==> config.mk <==
export PLATFORM = ihp-sg13g2
export DESIGN_NAME = seg7_scan_ctrl
export DESIGN_NICKNAME = d
export VERILOG_FILES = /design/src/rtl/seg7_pkg.sv /design/src/rtl/seg7_decode.sv /design/src/rtl/seg7_scan_ctrl.sv
export SDC_FILE = /design/constraint.sdc
export NUM_CORES = 1
export LEC_CHECK = 0
export ABC_CLOCK_PERIOD_IN_PS = 2200
export BUFFER_PORTS_ARGS = -buffer_cell sg13g2_buf_2
export CAP_MARGIN = 20
export CORE_AREA = 35 35 126 129
export CTS_CLUSTER_SIZE = 4
export DETAILED_ROUTE_END_ITERATION = 10
export DIE_AREA = 0 0 161 164
export GPL_TIMING_DRIVEN = 0
export PLACE_DENSITY = 0.81
export SYNTH_ARGS = -nofsm -noshare
export SYNTH_HDL_FRONTEND = slang
export SYNTH_SLANG_ARGS = --single-unit
==> constraint.sdc <==
create_clock -name clk_in1 -period 2.2 [get_ports clk_in1]
set_input_delay 0.11 -clock clk_in1 [delete_from_list [all_inputs] [get_ports clk_in1]]
set_output_delay 0.11 -clock clk_in1 [all_outputs]
set_load 0.05 [all_outputs]
==> src/rtl/seg7_pkg.sv <==
// Shared constants and state encoding for the seven-segment scan controller.
// Glyphs are active-low {g,f,e,d,c,b,a}; anodes are active-low.
package seg7_pkg;

   localparam logic [6:0] SEG_BLANK = 7'h7F;
   localparam logic [6:0] SEG_DASH  = 7'h3F;
   localparam logic [7:0] AN_OFF    = 8'hFF;

   typedef enum logic [1:0] {
      IDLE  = 2'd0,
      BLANK = 2'd1,
      SHOW  = 2'd2
   } scan_state_e;

endpackage

==> src/rtl/seg7_decode.sv <==
// BCD to active-low seven-segment glyph; codes 10-15 render as a dash.
module seg7_decode
   import seg7_pkg::*;
(
   input  logic [3:0] bcd_i,
   output logic [6:0] seg_o
);

   always_comb begin
      seg_o = SEG_DASH;
      case (bcd_i)
         4'd0:    seg_o = 7'h40;
         4'd1:    seg_o = 7'h79;
         4'd2:    seg_o = 7'h24;
         4'd3:    seg_o = 7'h30;
         4'd4:    seg_o = 7'h19;
         4'd5:    seg_o = 7'h12;
         4'd6:    seg_o = 7'h02;
         4'd7:    seg_o = 7'h78;
         4'd8:    seg_o = 7'h00;
         4'd9:    seg_o = 7'h10;
         default: seg_o = SEG_DASH;
      endcase
   end

endmodule

==> src/rtl/seg7_scan_ctrl.sv <==
// Time-multiplexed scan of up to eight BCD digits onto one shared seg bus,
// with a blanking gap at each slot start, per-digit masking and leading-zero suppression.
module seg7_scan_ctrl
   import seg7_pkg::*;
#(
   parameter int DIGITS    = 8,
   parameter int SCAN_DIV  = 10000,
   parameter int BLANK_CYC = 50
) (
   input  logic                  clk_in1,
   input  logic                  clr,
   input  logic                  Enable,
   input  logic [4*DIGITS-1:0]   bcd_all,
   input  logic [DIGITS-1:0]     digit_en,
   input  logic                  lz_blank,
   output logic [7:0]            an,
   output logic [6:0]            seg,
   output logic [2:0]            address,
   output logic                  frame_done
);

   localparam int CNT_W = (SCAN_DIV > 1) ? $clog2(SCAN_DIV) : 1;
   localparam logic [CNT_W-1:0] CNT_BLANK_END = CNT_W'(BLANK_CYC - 1);
   localparam logic [CNT_W-1:0] CNT_SLOT_END  = CNT_W'(SCAN_DIV - 1);
   localparam logic [2:0]       ADDR_LAST     = 3'(DIGITS - 1);

   scan_state_e      state_q, state_d;
   logic [CNT_W-1:0] cnt_q, cnt_d;
   logic [2:0]       addr_q, addr_d;
   logic [3:0]       digit_q, digit_d;
   logic             en_q, en_d;
   logic             hz_q, hz_d;
   logic [7:0]       an_q, an_d;
   logic [6:0]       seg_q, seg_d;
   logic             frame_q, frame_d;

   logic [3:0]       sel_digit;
   logic             sel_en;
   logic             upper_nz;
   logic             sel_hz;
   logic [6:0]       glyph;

   // Pick the current slot's digit and check whether it or any higher digit is nonzero.
   always_comb begin
      sel_digit = 4'd0;
      sel_en    = 1'b0;
      upper_nz  = 1'b0;
      for (int i = 0; i < DIGITS; i++) begin
         if (3'(i) == addr_q) begin
            sel_digit = bcd_all[4*i +: 4];
            sel_en    = digit_en[i];
         end
         if ((3'(i) >= addr_q) && (bcd_all[4*i +: 4] != 4'd0)) begin
            upper_nz = 1'b1;
         end
      end
      sel_hz = lz_blank && (addr_q != 3'd0) && !upper_nz;
   end

   always_ff @(posedge clk_in1 or posedge clr) begin
      if (clr) begin
         state_q <= IDLE;
         cnt_q   <= '0;
         addr_q  <= '0;
         digit_q <= '0;
         en_q    <= 1'b0;
         hz_q    <= 1'b0;
         an_q    <= AN_OFF;
         seg_q   <= SEG_BLANK;
         frame_q <= 1'b0;
      end else begin
         state_q <= state_d;
         cnt_q   <= cnt_d;
         addr_q  <= addr_d;
         digit_q <= digit_d;
         en_q    <= en_d;
         hz_q    <= hz_d;
         an_q    <= an_d;
         seg_q   <= seg_d;
         frame_q <= frame_d;
      end
   end

   // Slot inputs are captured only on the BLANK->SHOW edge so mid-slot changes never glitch the glyph.
   always_comb begin
      state_d = state_q;
      cnt_d   = cnt_q;
      addr_d  = addr_q;
      digit_d = digit_q;
      en_d    = en_q;
      hz_d    = hz_q;
      if (!Enable) begin
         state_d = IDLE;
         cnt_d   = '0;
         addr_d  = '0;
      end else begin
         case (state_q)
            IDLE: begin
               state_d = BLANK;
               cnt_d   = '0;
               addr_d  = '0;
            end
            BLANK: begin
               cnt_d = cnt_q + 1'b1;
               if (cnt_q == CNT_BLANK_END) begin
                  state_d = SHOW;
                  digit_d = sel_digit;
                  en_d    = sel_en;
                  hz_d    = sel_hz;
               end
            end
            SHOW: begin
               if (cnt_q == CNT_SLOT_END) begin
                  state_d = BLANK;
                  cnt_d   = '0;
                  addr_d  = (addr_q == ADDR_LAST) ? 3'd0 : addr_q + 3'd1;
               end else begin
                  cnt_d = cnt_q + 1'b1;
               end
            end
            default: begin
               state_d = IDLE;
               cnt_d   = '0;
               addr_d  = '0;
            end
         endcase
      end
   end

   seg7_decode u_decode (
      .bcd_i (digit_d),
      .seg_o (glyph)
   );

   // Outputs are computed from next-state values so the registered pins line up with the state edge.
   always_comb begin
      an_d    = AN_OFF;
      seg_d   = SEG_BLANK;
      frame_d = (state_q == SHOW) && (state_d == BLANK) && (addr_q == ADDR_LAST);
      if ((state_d == SHOW) && en_d && !hz_d) begin
         an_d[addr_d] = 1'b0;
         seg_d        = glyph;
      end
   end

   assign an         = an_q;
   assign seg        = seg_q;
   assign address    = addr_q;
   assign frame_done = frame_q;

endmodule

==> run_results.csv, run 1 <==
group,metric,value,unit
floorplanning,placeableCoreArea,8230,um^2
power,power.clock.fraction,0.233,
power,switching_power_total,0.202,mW
floorplanning,floorplan.tapcells,0,
power,internal_power,1.20,mW
routing,detail_route.wl_per_cell,27.0,um
power,p_leak,208,nW
critical_path,crit_path_start,"address[0]",
timing,drv_fanout,0,
floorplanning,die_x,161,um
critical_path,worst_path_largest_cell_delay,0.19,ns
clocking,cts_sinks,41,
floorplanning,die_h,164,um
routing,routed-wl-metal3,5080,um
timing,timing.fmax,488,MHz
logic_synthesis,synth_area,4430,um^2
power,power.sequential.fraction,0.719,
timing,timing_worst_slew_pin_value,0.320,ns
hold_path,number_of_cells_on_the_worst_hold_path,3,
logic_synthesis,postSynthRegisterBits,41,
clocking,clock_tree_from_tritoncts,"built",
logic_synthesis,ys_top_cells_by_area,"dfrbpq_1, mux2_1, nor2_1",
critical_path,timing.critical_path.to,"seg[3]",
routing,detailroute.wirelength.metal4,177,um
timing,max_slew_headroom,0.873,
clocking,htree_num_levels,3,
final_layout,number_of_diodes_added_for_antenna_fixing,0,
critical_path,path_cells,"buf_1, buf_1, buf_1, buf_2, buf_1, nand3_1, a221oi_1, o21ai_1, a22oi_1, buf_2, buf_1, nand2b_1, a221oi_1",
routing,detail_route.vias_per_cell,5.91,
routing,drt_drc_violations_left,0,
clocking,worstSkewPairLatency,0.23,ns
critical_path,r2r.worst_path.cells,13,
timing,final_min_period_over_clock_period,0.932,
placed_design,post-place-ws,0.148,ns
logic_synthesis,synthDominantAreaCellType,"dfrbpq_1",
final_layout,post_route_cells_drive_above_1_share,0.238,
power,power.share.switching,0.144,
critical_path,crit_cells,13,
grt,first_pass_grt_wire_length,14600,um
floorplanning,placementRows,24,
clocking,numCtsBuffers,9,
routing,ant_nets,0,
logic_synthesis,yosys.cell_count.top_type,"dfrbpq_1",
critical_path,worst_ep_arrival_time,2.14,ns
clocking,cts-root-to-sink-buffers,2,
power,vdd.ir_drop.worst,3.16,mV
critical_path,worst-endpoint-required,2.29,ns
logic_synthesis,synth_largest_type_area_fraction,0.453,
critical_path,r2r_slack,0.15,ns
logic_synthesis,synth_ff_type,"dfrbpq_1",
critical_path,path_class,"reg -> reg",
routing,routed_wl,9980,um
grt,grt_overflow_total,0,
critical_path,crit_path_end_kind,"flop",
placed_design,dp_hpwl,8180,um
floorplanning,ios,63,
floorplanning,start_util,0.539,
timing,report.final.slew_viol_count,0,
routing,initial_drc_count,104,
placed_design,gp_routability_congestion,0.595,
final_layout,syn_to_final_growth,20.3,%
timing,setup_tns,0,ns
logic_synthesis,synth_seq_area_share,0.453,
grt,first_global_vias,2192,
flow_run,max_cap_viol_count,0,
critical_path,cp_slowest_cell,"dfrbpq_1",
critical_path,r2r-start,"address[0]",
grt,grt_use_total,0.0500,
timing,skew,0.00557,ns
power,power.combinational.fraction,0.048,
timing,finalHoldViolations,0,
final_layout,n_fill_cell,420,
timing,unrepaired_setup_endpoints_after_global_routing,"false",
grt,grt_max_degree,9,
routing,number_of_iterations_in_the_first_detailed_routing_pass,4,
critical_path,critPathMostFrequentCell,"buf_1",
critical_path,worst_setup_path_start_kind,"flop",
logic_synthesis,synthesis.area_per_instance,16.5,um^2
clocking,cts.root.buffer_cell,"buf_4",
critical_path,timing.critical_path.fanout_max,8,
routing,dr_total_vias,2181,
placed_design,place.port_buffers,62,
power,power.density,262,nW/um^2
logic_synthesis,post_synth_most_frequent_cells,"dfrbpq_1, inv_1, nor2_1, nand2_1, nor2b_1",
status,run_status,"complete, no violations",
clocking,ctsHoldBuffers,0,
hold_path,hold_class,"in -> reg",
logic_synthesis,postSynthCellCount,268,
logic_synthesis,yosysWarnings,1,
final_layout,finalNetCount,408,
timing,setup_slack,0.150,ns
grt,antenna_found_initial,0,
timing,setup-violations-final,0,
critical_path,critical_path.reg2reg.endpoint,"seg[3]",
routing,metal2Wirelength,4720,um
logic_synthesis,syn_nets,312,
critical_path,worstPathBufferInverterCount,7,
clocking,clk_pin_slew,0.04,ns
logic_synthesis,netlist-cell-type-count,34,
critical_path,crit_family,"buffers and inverters",
timing,fin_crit,2.05,ns
floorplanning,die_area,26400,um^2
state kept, by name (all words and copies together) (netlist names):
register / flops
frame_done: 1
hz_q: 1
seg: 7
cnt_q: 14
an: 8
address: 3
state_q: 2
digit_q: 4
en_q: 1
stage by stage:
| step | util | hold slack [ns] | cell area (um^2) | total power, mW | std cells |
|---|---|---|---|---|---|
| global placement | 0.607 | 0.307 | 5000 | 1.08 | 330 |
| global route | 0.648 | 0.0880 | 5330 | 1.44 | 369 |
| finish | 0.648 | 0.0882 | 5330 | 1.40 | 369 |
| floorplan | - | 0.203 | 4430 | 1.05 | 268 |
| CTS | 0.643 | 0.0797 | 5290 | 1.41 | 364 |
| detailed placement | 0.623 | 0.310 | 5130 | 1.08 | 348 |
layout by cell type, fill, tap and decap left out, types with 2 or more instances in the layout:
cell type   n
mux2_1     11
a21oi_1     6
xnor2_1     9
and4_1      6
nor4_1      8
buf_1      28
nand3_1    10
nor2b_1    17
a221oi_1   10
or2_1       2
nand4_1     3
a22oi_1     3
and2_1     14
o21ai_1    13
nor2_1     27
inv_1      34
buf_8       2
nor4_2      2
nor3_1      4
buf_4      11
mux2_2      2
nand2_1    18
buf_2      66
nand2b_1    3
mux4_1      5
dfrbpq_1   41
xor2_1      7
tightest hold or removal path, delay by kind of cell:
kind                   cells  cell delay (ns)
AO/OA/AOI/OAI              1             0.05
buffers and inverters      2             0.12
what timing repair did:
item | CTS | global route
endpoints found under the setup margin | 0 | 5
resized for setup | 0 | 1
setup buffers | 0 | 5
worst min-delay path by stage:
stage | startpoint | end
3_3_place_gp | en_q | en_q
6_report | Enable | state_q[0]
4_1_cts | Enable | state_q[0]
2_1_floorplan | Enable | state_q[0]
5_1_grt | Enable | state_q[0]
3_5_place_dp | en_q | en_q
layer usage:
metal | up-vias | share of wire | global-route usage
Metal1 | 1155 | - | -
Metal3 | 38 | 0.51 | 0.0904
Metal4 | 0 | 0.018 | 0
Metal2 | 988 | 0.47 | 0.112
Metal5 | - | 0 | 0
final cells by class:
| class | count | area [um^2] | share of cell area |
|---|---|---|---|
| clock buffers | 9 | 131 | 0.0245 |
| multi-input cells | 186 | 2120 | 0.398 |
| inverters | 28 | 154 | 0.0289 |
| plain buffers | 13 | 145 | 0.0272 |
| clock inverters | 7 | 38.1 | 0.00714 |
| flip-flops and latches | 41 | 2010 | 0.377 |
| repair buffers | 85 | 733 | 0.137 |
power groups by stage:
stage / registers, mW / clock network (mW) / logic, mW
global placement: 1.02 / 0 / 0.0614
floorplan: 1.02 / 0 / 0.0264
CTS: 1.01 / 0.334 / 0.0664
detailed placement: 1.02 / 0 / 0.0659
finish: 1.01 / 0.326 / 0.0669
global route: 1.01 / 0.359 / 0.0718
cells by family after synthesis:
family                 after synthesis  synth area share
AO/OA/AOI/OAI                       33            0.0818
multiplexers                        18            0.0970
AND/OR/NAND/NOR                    119             0.248
buffers and inverters               41            0.0675
XOR/XNOR                            16            0.0524
flip-flops                          41             0.453
Power figures use the tool's default switching activity.
==> inputs of run 2 (changes only) <==
--- a/config.mk
+++ b/config.mk
@@ -12,7 +12,7 @@
 export CTS_CLUSTER_SIZE = 4
 export DETAILED_ROUTE_END_ITERATION = 10
 export DIE_AREA = 0 0 161 164
-export GPL_TIMING_DRIVEN = 0
+export GPL_TIMING_DRIVEN = 1
 export PLACE_DENSITY = 0.81
 export SYNTH_ARGS = -nofsm -noshare
 export SYNTH_HDL_FRONTEND = slang
==> run_results.csv, run 2 (synthesis results as in run 1) <==
group,metric,value,unit
timing,setup-violations-final,0,
timing,drv_fanout,0,
clocking,cts.root.buffer_cell,"buf_4",
hold_path,hold_class,"in -> reg",
clocking,postCtsResizedCells,0,
routing,initial_drc_count,105,
placed_design,gp_routability_congestion,0.596,
floorplanning,die_area,26400,um^2
critical_path,worst-endpoint-required,2.30,ns
timing,timing.fmax,543,MHz
timing,fin_crit,1.84,ns
power,p_leak,215,nW
final_layout,highest_count_cells_in_the_layout_ignoring_fill_and_taps,"buf_2, dfrbpq_1, inv_1",
critical_path,crit_path_end_kind,"flop",
timing,skew,0.00546,ns
timing,timing_worst_slew_pin_value,0.315,ns
critical_path,r2r_slack,0.36,ns
power,power.share.switching,0.141,
timing,max_slew_headroom,0.874,
grt,first_pass_grt_wire_length,14200,um
timing,report.final.slew_viol_count,0,
power,internal_power,1.20,mW
routing,detail_route.vias_per_cell,5.90,
critical_path,path_cells,"nor4_2, nand4_1, nor3_2, mux2_1, buf_1, nand2b_2, a22oi_1, nor2_1",
grt,grt_use_total,0.0480,
routing,routed_wl,9280,um
final_layout,max_ffs_per_register,14,
clocking,ctsHoldBuffers,0,
critical_path,crit_family,"simple AND/OR/NAND/NOR gates",
routing,number_of_iterations_in_the_first_detailed_routing_pass,4,
power,finalPower,1.39,mW
power,power.density,269,nW/um^2
critical_path,r2r.worst_path.cells,8,
hold_path,number_of_cells_on_the_worst_hold_path,3,
final_layout,n_fill_cell,440,
final_layout,fin_cells,355,
power,switching_power_total,0.196,mW
critical_path,timing.critical_path.fanout_max,8,
power,power.sequential.fraction,0.722,
floorplanning,die_h,164,um
critical_path,path_class,"reg -> reg",
timing,final_min_period_over_clock_period,0.837,
flow_run,max_cap_viol_count,0,
final_layout,syn_to_final_growth,16.8,%
critical_path,worstPathBufferInverterCount,1,
clocking,postCtsSetupRepairBufs,0,
final_layout,ff_latch_area,2010,um^2
placed_design,number_of_instances_in_the_placed_design,339,
critical_path,crit_cells,8,
critical_path,worst_setup_path_start_kind,"flop",
final_layout,final_common_cell,"buf_2",
critical_path,worst_ep_arrival_time,1.94,ns
grt,antenna_found_initial,0,
power,power.combinational.fraction,0.047,
final_layout,largest_register,"cnt_q",
timing,finalHoldViolations,0,
grt,grt_max_degree,9,
clocking,htree_num_levels,3,
floorplanning,ios,63,
placed_design,place.port_buffers,62,
grt,grt_overflow_total,0,
grt,first_global_vias,2207,
floorplanning,placementRows,24,
critical_path,worst_path_largest_cell_delay,0.32,ns
final_layout,post_route_cells_drive_above_1_share,0.225,
power,power.clock.fraction,0.231,
final_layout,number_of_diodes_added_for_antenna_fixing,0,
final_layout,multi_input_area,2120,um^2
status,run_status,"complete, no violations",
critical_path,cp_slowest_cell,"nor3_2",
routing,detail_route.wl_per_cell,26.1,um
final_layout,final_util,0.629,
clocking,cts-root-to-sink-buffers,2,
floorplanning,floorplan.tapcells,0,
clocking,numCtsBuffers,9,
clocking,clk_pin_slew,0.04,ns
final_layout,finalNetCount,394,
placed_design,dp_hpwl,7830,um
floorplanning,start_util,0.539,
power,vdd.ir_drop.worst,5.03,mV
clocking,clock_tree_from_tritoncts,"built",
routing,dr_total_vias,2093,
floorplanning,die_x,161,um
routing,ant_nets,0,
timing,holdWs,0.0917,ns
routing,drt_drc_violations_left,0,
timing,unrepaired_setup_endpoints_after_global_routing,"false",
clocking,worstSkewPairLatency,0.23,ns
floorplanning,placeableCoreArea,8230,um^2
clocking,cts_sinks,41,
timing,setup_tns,0,ns
run 2: worst register-to-register path, stage delays in order, from the launching register on:
cell and delay [ns]:
dfrbpq_1 0.21, nor4_2 0.26, nand4_1 0.22, nor3_2 0.32
mux2_1 0.24, buf_1 0.13, nand2b_2 0.15, a22oi_1 0.12
nor2_1 0.06
run 2: final cells by class:
class	count	share of cell area
flip-flops and latches	41	0.388
multi-input cells	186	0.410
inverters	28	0.0298
repair buffers	84	0.139
clock buffers	9	0.0252
clock inverters	7	0.00736
run 2: worst paths after layout:
check / from / endpoint
max reg2reg: cnt_q[11] / seg[1]
min: Enable / state_q[0]
min in group asynchronous: clr / state_q[1]
min reg2reg: en_q / en_q
max in group asynchronous: clr / cnt_q[9]
max: cnt_q[11] / seg[1]
run 2: per-stage QoR:
step           instance area [um^2]  setup WS, ns
6_report                       5180         0.359
5_1_grt                        5180         0.205
4_1_cts                        5180         0.361
3_5_place_dp                   5010         0.384
3_3_place_gp                   5010         0.492
2_1_floorplan                  4430         0.517
run 2: power groups by stage:
| stage | clock (mW) | sequential [mW] | combinational, mW |
|---|---|---|---|
| 6_report | 0.322 | 1.01 | 0.0649 |
| 4_1_cts | 0.330 | 1.01 | 0.0648 |
| 3_5_place_dp | 0 | 1.02 | 0.0646 |
| 3_3_place_gp | 0 | 1.02 | 0.0634 |
| 5_1_grt | 0.361 | 1.00 | 0.0704 |
| 2_1_floorplan | 0 | 1.02 | 0.0264 |
run 2: layer usage:
metal,wire (um),up-vias,track usage
Metal4,127,0,0
Metal1,-,1123,-
Metal5,0,-,0
Metal3,4810,30,0.0893
Metal2,4340,940,0.104
==> inputs of run 3 (changes only) <==
--- a/config.mk
+++ b/config.mk
@@ -5,15 +5,15 @@
 export SDC_FILE = /design/constraint.sdc
 export NUM_CORES = 1
 export LEC_CHECK = 0
-export ABC_CLOCK_PERIOD_IN_PS = 2200
+export ABC_CLOCK_PERIOD_IN_PS = 1600
 export BUFFER_PORTS_ARGS = -buffer_cell sg13g2_buf_2
 export CAP_MARGIN = 20
-export CORE_AREA = 35 35 126 129
+export CORE_AREA = 35 35 132 135
 export CTS_CLUSTER_SIZE = 4
 export DETAILED_ROUTE_END_ITERATION = 10
-export DIE_AREA = 0 0 161 164
+export DIE_AREA = 0 0 167 170
 export GPL_TIMING_DRIVEN = 1
-export PLACE_DENSITY = 0.81
+export PLACE_DENSITY = 0.75
 export SYNTH_ARGS = -nofsm -noshare
 export SYNTH_HDL_FRONTEND = slang
 export SYNTH_SLANG_ARGS = --single-unit
==> constraint.sdc (replaced) <==
create_clock -name clk_in1 -period 1.6 [get_ports clk_in1]
set_input_delay 0.08 -clock clk_in1 [delete_from_list [all_inputs] [get_ports clk_in1]]
set_output_delay 0.08 -clock clk_in1 [all_outputs]
set_load 0.05 [all_outputs]
==> run_results.csv, run 3 (synthesis results as in run 1) <==
group,metric,value,unit
critical_path,crit_path_end_kind,"flop",
routing,drt_drc_violations_left,0,
clocking,cts_sinks,41,
placed_design,place.port_buffers,62,
power,power.density,358,nW/um^2
hold_path,hold_class,"in -> reg",
critical_path,worst-endpoint-required,1.70,ns
power,switching_power_total,0.286,mW
final_layout,finalNetCount,415,
critical_path,path_class,"reg -> reg",
timing,max_slew_headroom,0.857,
routing,initial_drc_count,90,
grt,grt_max_degree,9,
grt,antenna_found_initial,0,
power,power.share.switching,0.148,
floorplanning,die_x,167,um
final_layout,final_util,0.590,
critical_path,r2r-start,"cnt_q[6]",
timing,fin_crit,1.54,ns
floorplanning,die_area,28400,um^2
timing,setup-violations-final,0,
critical_path,worst_path_largest_cell_delay,0.21,ns
power,power.combinational.fraction,0.049,
flow_run,max_cap_viol_count,0,
floorplanning,die_h,170,um
critical_path,r2r_slack,0.06,ns
floorplanning,ios,63,
critical_path,timing.critical_path.fanout_max,5,
routing,detail_route.wl_per_cell,27.7,um
clocking,worstSkewPairLatency,0.23,ns
floorplanning,placementRows,25,
routing,routed_wl,10400,um
timing,report.final.slew_viol_count,0,
clocking,numCtsBuffers,9,
final_layout,max_ffs_per_register,14,
critical_path,path_cells,"nor4_2, nand4_1, nor3_2, buf_2, mux2_2, or2_2, o21ai_1, a221oi_1",
status,run_status,"complete, no violations",
routing,detail_route.vias_per_cell,6.01,
hold_path,number_of_cells_on_the_worst_hold_path,3,
clocking,htree_num_levels,3,
final_layout,post_route_cells_drive_above_1_share,0.263,
timing,skew,0.00711,ns
timing,final_min_period_over_clock_period,0.962,
floorplanning,start_util,0.484,
power,power.clock.fraction,0.236,
hold_path,hold_path.startpoint,"Enable",
final_layout,syn_to_final_growth,22.0,%
placed_design,dp_hpwl,8570,um
routing,ant_nets,0,
final_layout,ff_latch_area,2010,um^2
grt,grt_overflow_total,0,
grt,first_pass_grt_wire_length,15400,um
power,vdd.ir_drop.worst,3.48,mV
final_layout,highest_count_cells_in_the_layout_ignoring_fill_and_taps,"buf_2, dfrbpq_1, inv_1",
routing,number_of_iterations_in_the_first_detailed_routing_pass,4,
power,internal_power,1.65,mW
routing,dr_total_vias,2261,
clocking,clock_tree_from_tritoncts,"built",
power,power.sequential.fraction,0.715,
timing,timing.fmax,650,MHz
critical_path,worst_setup_path_start_kind,"flop",
clocking,cts-root-to-sink-buffers,2,
timing,finalHoldViolations,0,
timing,timing_worst_slew_pin_value,0.359,ns
timing,setup_tns,0,ns
floorplanning,floorplan.tapcells,0,
placed_design,gp_routability_congestion,0.599,
power,p_leak,259,nW
critical_path,cp_slowest_cell,"mux2_2",
critical_path,worst_ep_arrival_time,1.64,ns
final_layout,final_common_cell,"buf_2",
clocking,cts.root.buffer_cell,"buf_4",
clocking,clk_pin_slew,0.05,ns
critical_path,r2r.worst_path.cells,8,
critical_path,critical_path.reg2reg.endpoint,"seg[3]",
timing,drv_fanout,0,
final_layout,number_of_diodes_added_for_antenna_fixing,0,
final_layout,n_fill_cell,505,
floorplanning,placeableCoreArea,9160,um^2
grt,grt_use_total,0.0483,
clocking,ctsHoldBuffers,0,
grt,first_global_vias,2316,
final_layout,largest_register,"cnt_q",
hold_path,hold_end,"state_q[0]",
final_layout,multi_input_area,2130,um^2
run 3: repair_timing:
item	in CTS	in global routing
setup buffers	2	7
pin swaps	2	4
gates resized for setup	0	13
setup endpoints to repair	11	10
run 3: cell type report:
cell class,instances,area share
timing repair buffer,105,0.173
inverter,28,0.0285
clock buffer,9,0.0242
multi-input combinational,186,0.394
clock inverter,7,0.00704
sequential,41,0.372
run 3: worst max path at each step:
stage,depth (start not counted),to,start,slack [ns]
after floorplan,9,seg[4],address[2],-0.0004
after global placement,8,seg[4],cnt_q[12],0.07
after detailed placement,8,seg[4],cnt_q[12],-0.09
after CTS,9,seg[3],cnt_q[12],0.004
after global routing,8,seg[6],cnt_q[1],-0.009
final,8,seg[3],cnt_q[6],0.06
run 3: per-stage QoR:
step	cell area, um^2	cells	total power [mW]	setup WS [ns]	hold WS [ns]
2_1_floorplan	4440	268	1.44	-0.000393	0.173
3_3_place_gp	5130	351	1.49	0.0668	0.289
3_5_place_dp	5130	351	1.49	-0.0863	0.298
4_1_cts	5310	369	1.94	0.00434	0.0476
5_1_grt	5410	376	1.99	-0.00929	0.0618
6_report	5410	376	1.93	0.0607	0.0600
run 3: power by group through the flow:
stage | sequential, mW | clock (mW) | combinational [mW]
after floorplan | 1.40 | 0 | 0.0363
after detailed placement | 1.40 | 0 | 0.0936
final | 1.38 | 0.456 | 0.0950
after global placement | 1.40 | 0 | 0.0910
after global routing | 1.38 | 0.505 | 0.103
after CTS | 1.38 | 0.467 | 0.0944
run 3: metal layers:
| layer | routed length [um] | track usage |
|---|---|---|
| Metal3 | 5260 | 0.0865 |
| Metal5 | 0 | 0 |
| Metal2 | 4890 | 0.108 |
| Metal4 | 262 | 0.000313 |
run 3: worst max-delay path, delay by kind of cell, from the launching register on:
family,cells,cell delay (ns)
multiplexers,1,0.21
flip-flops,1,0.20
buffers and inverters,1,0.13
AO/OA/AOI/OAI,2,0.19
AND/OR/NAND/NOR,4,0.67
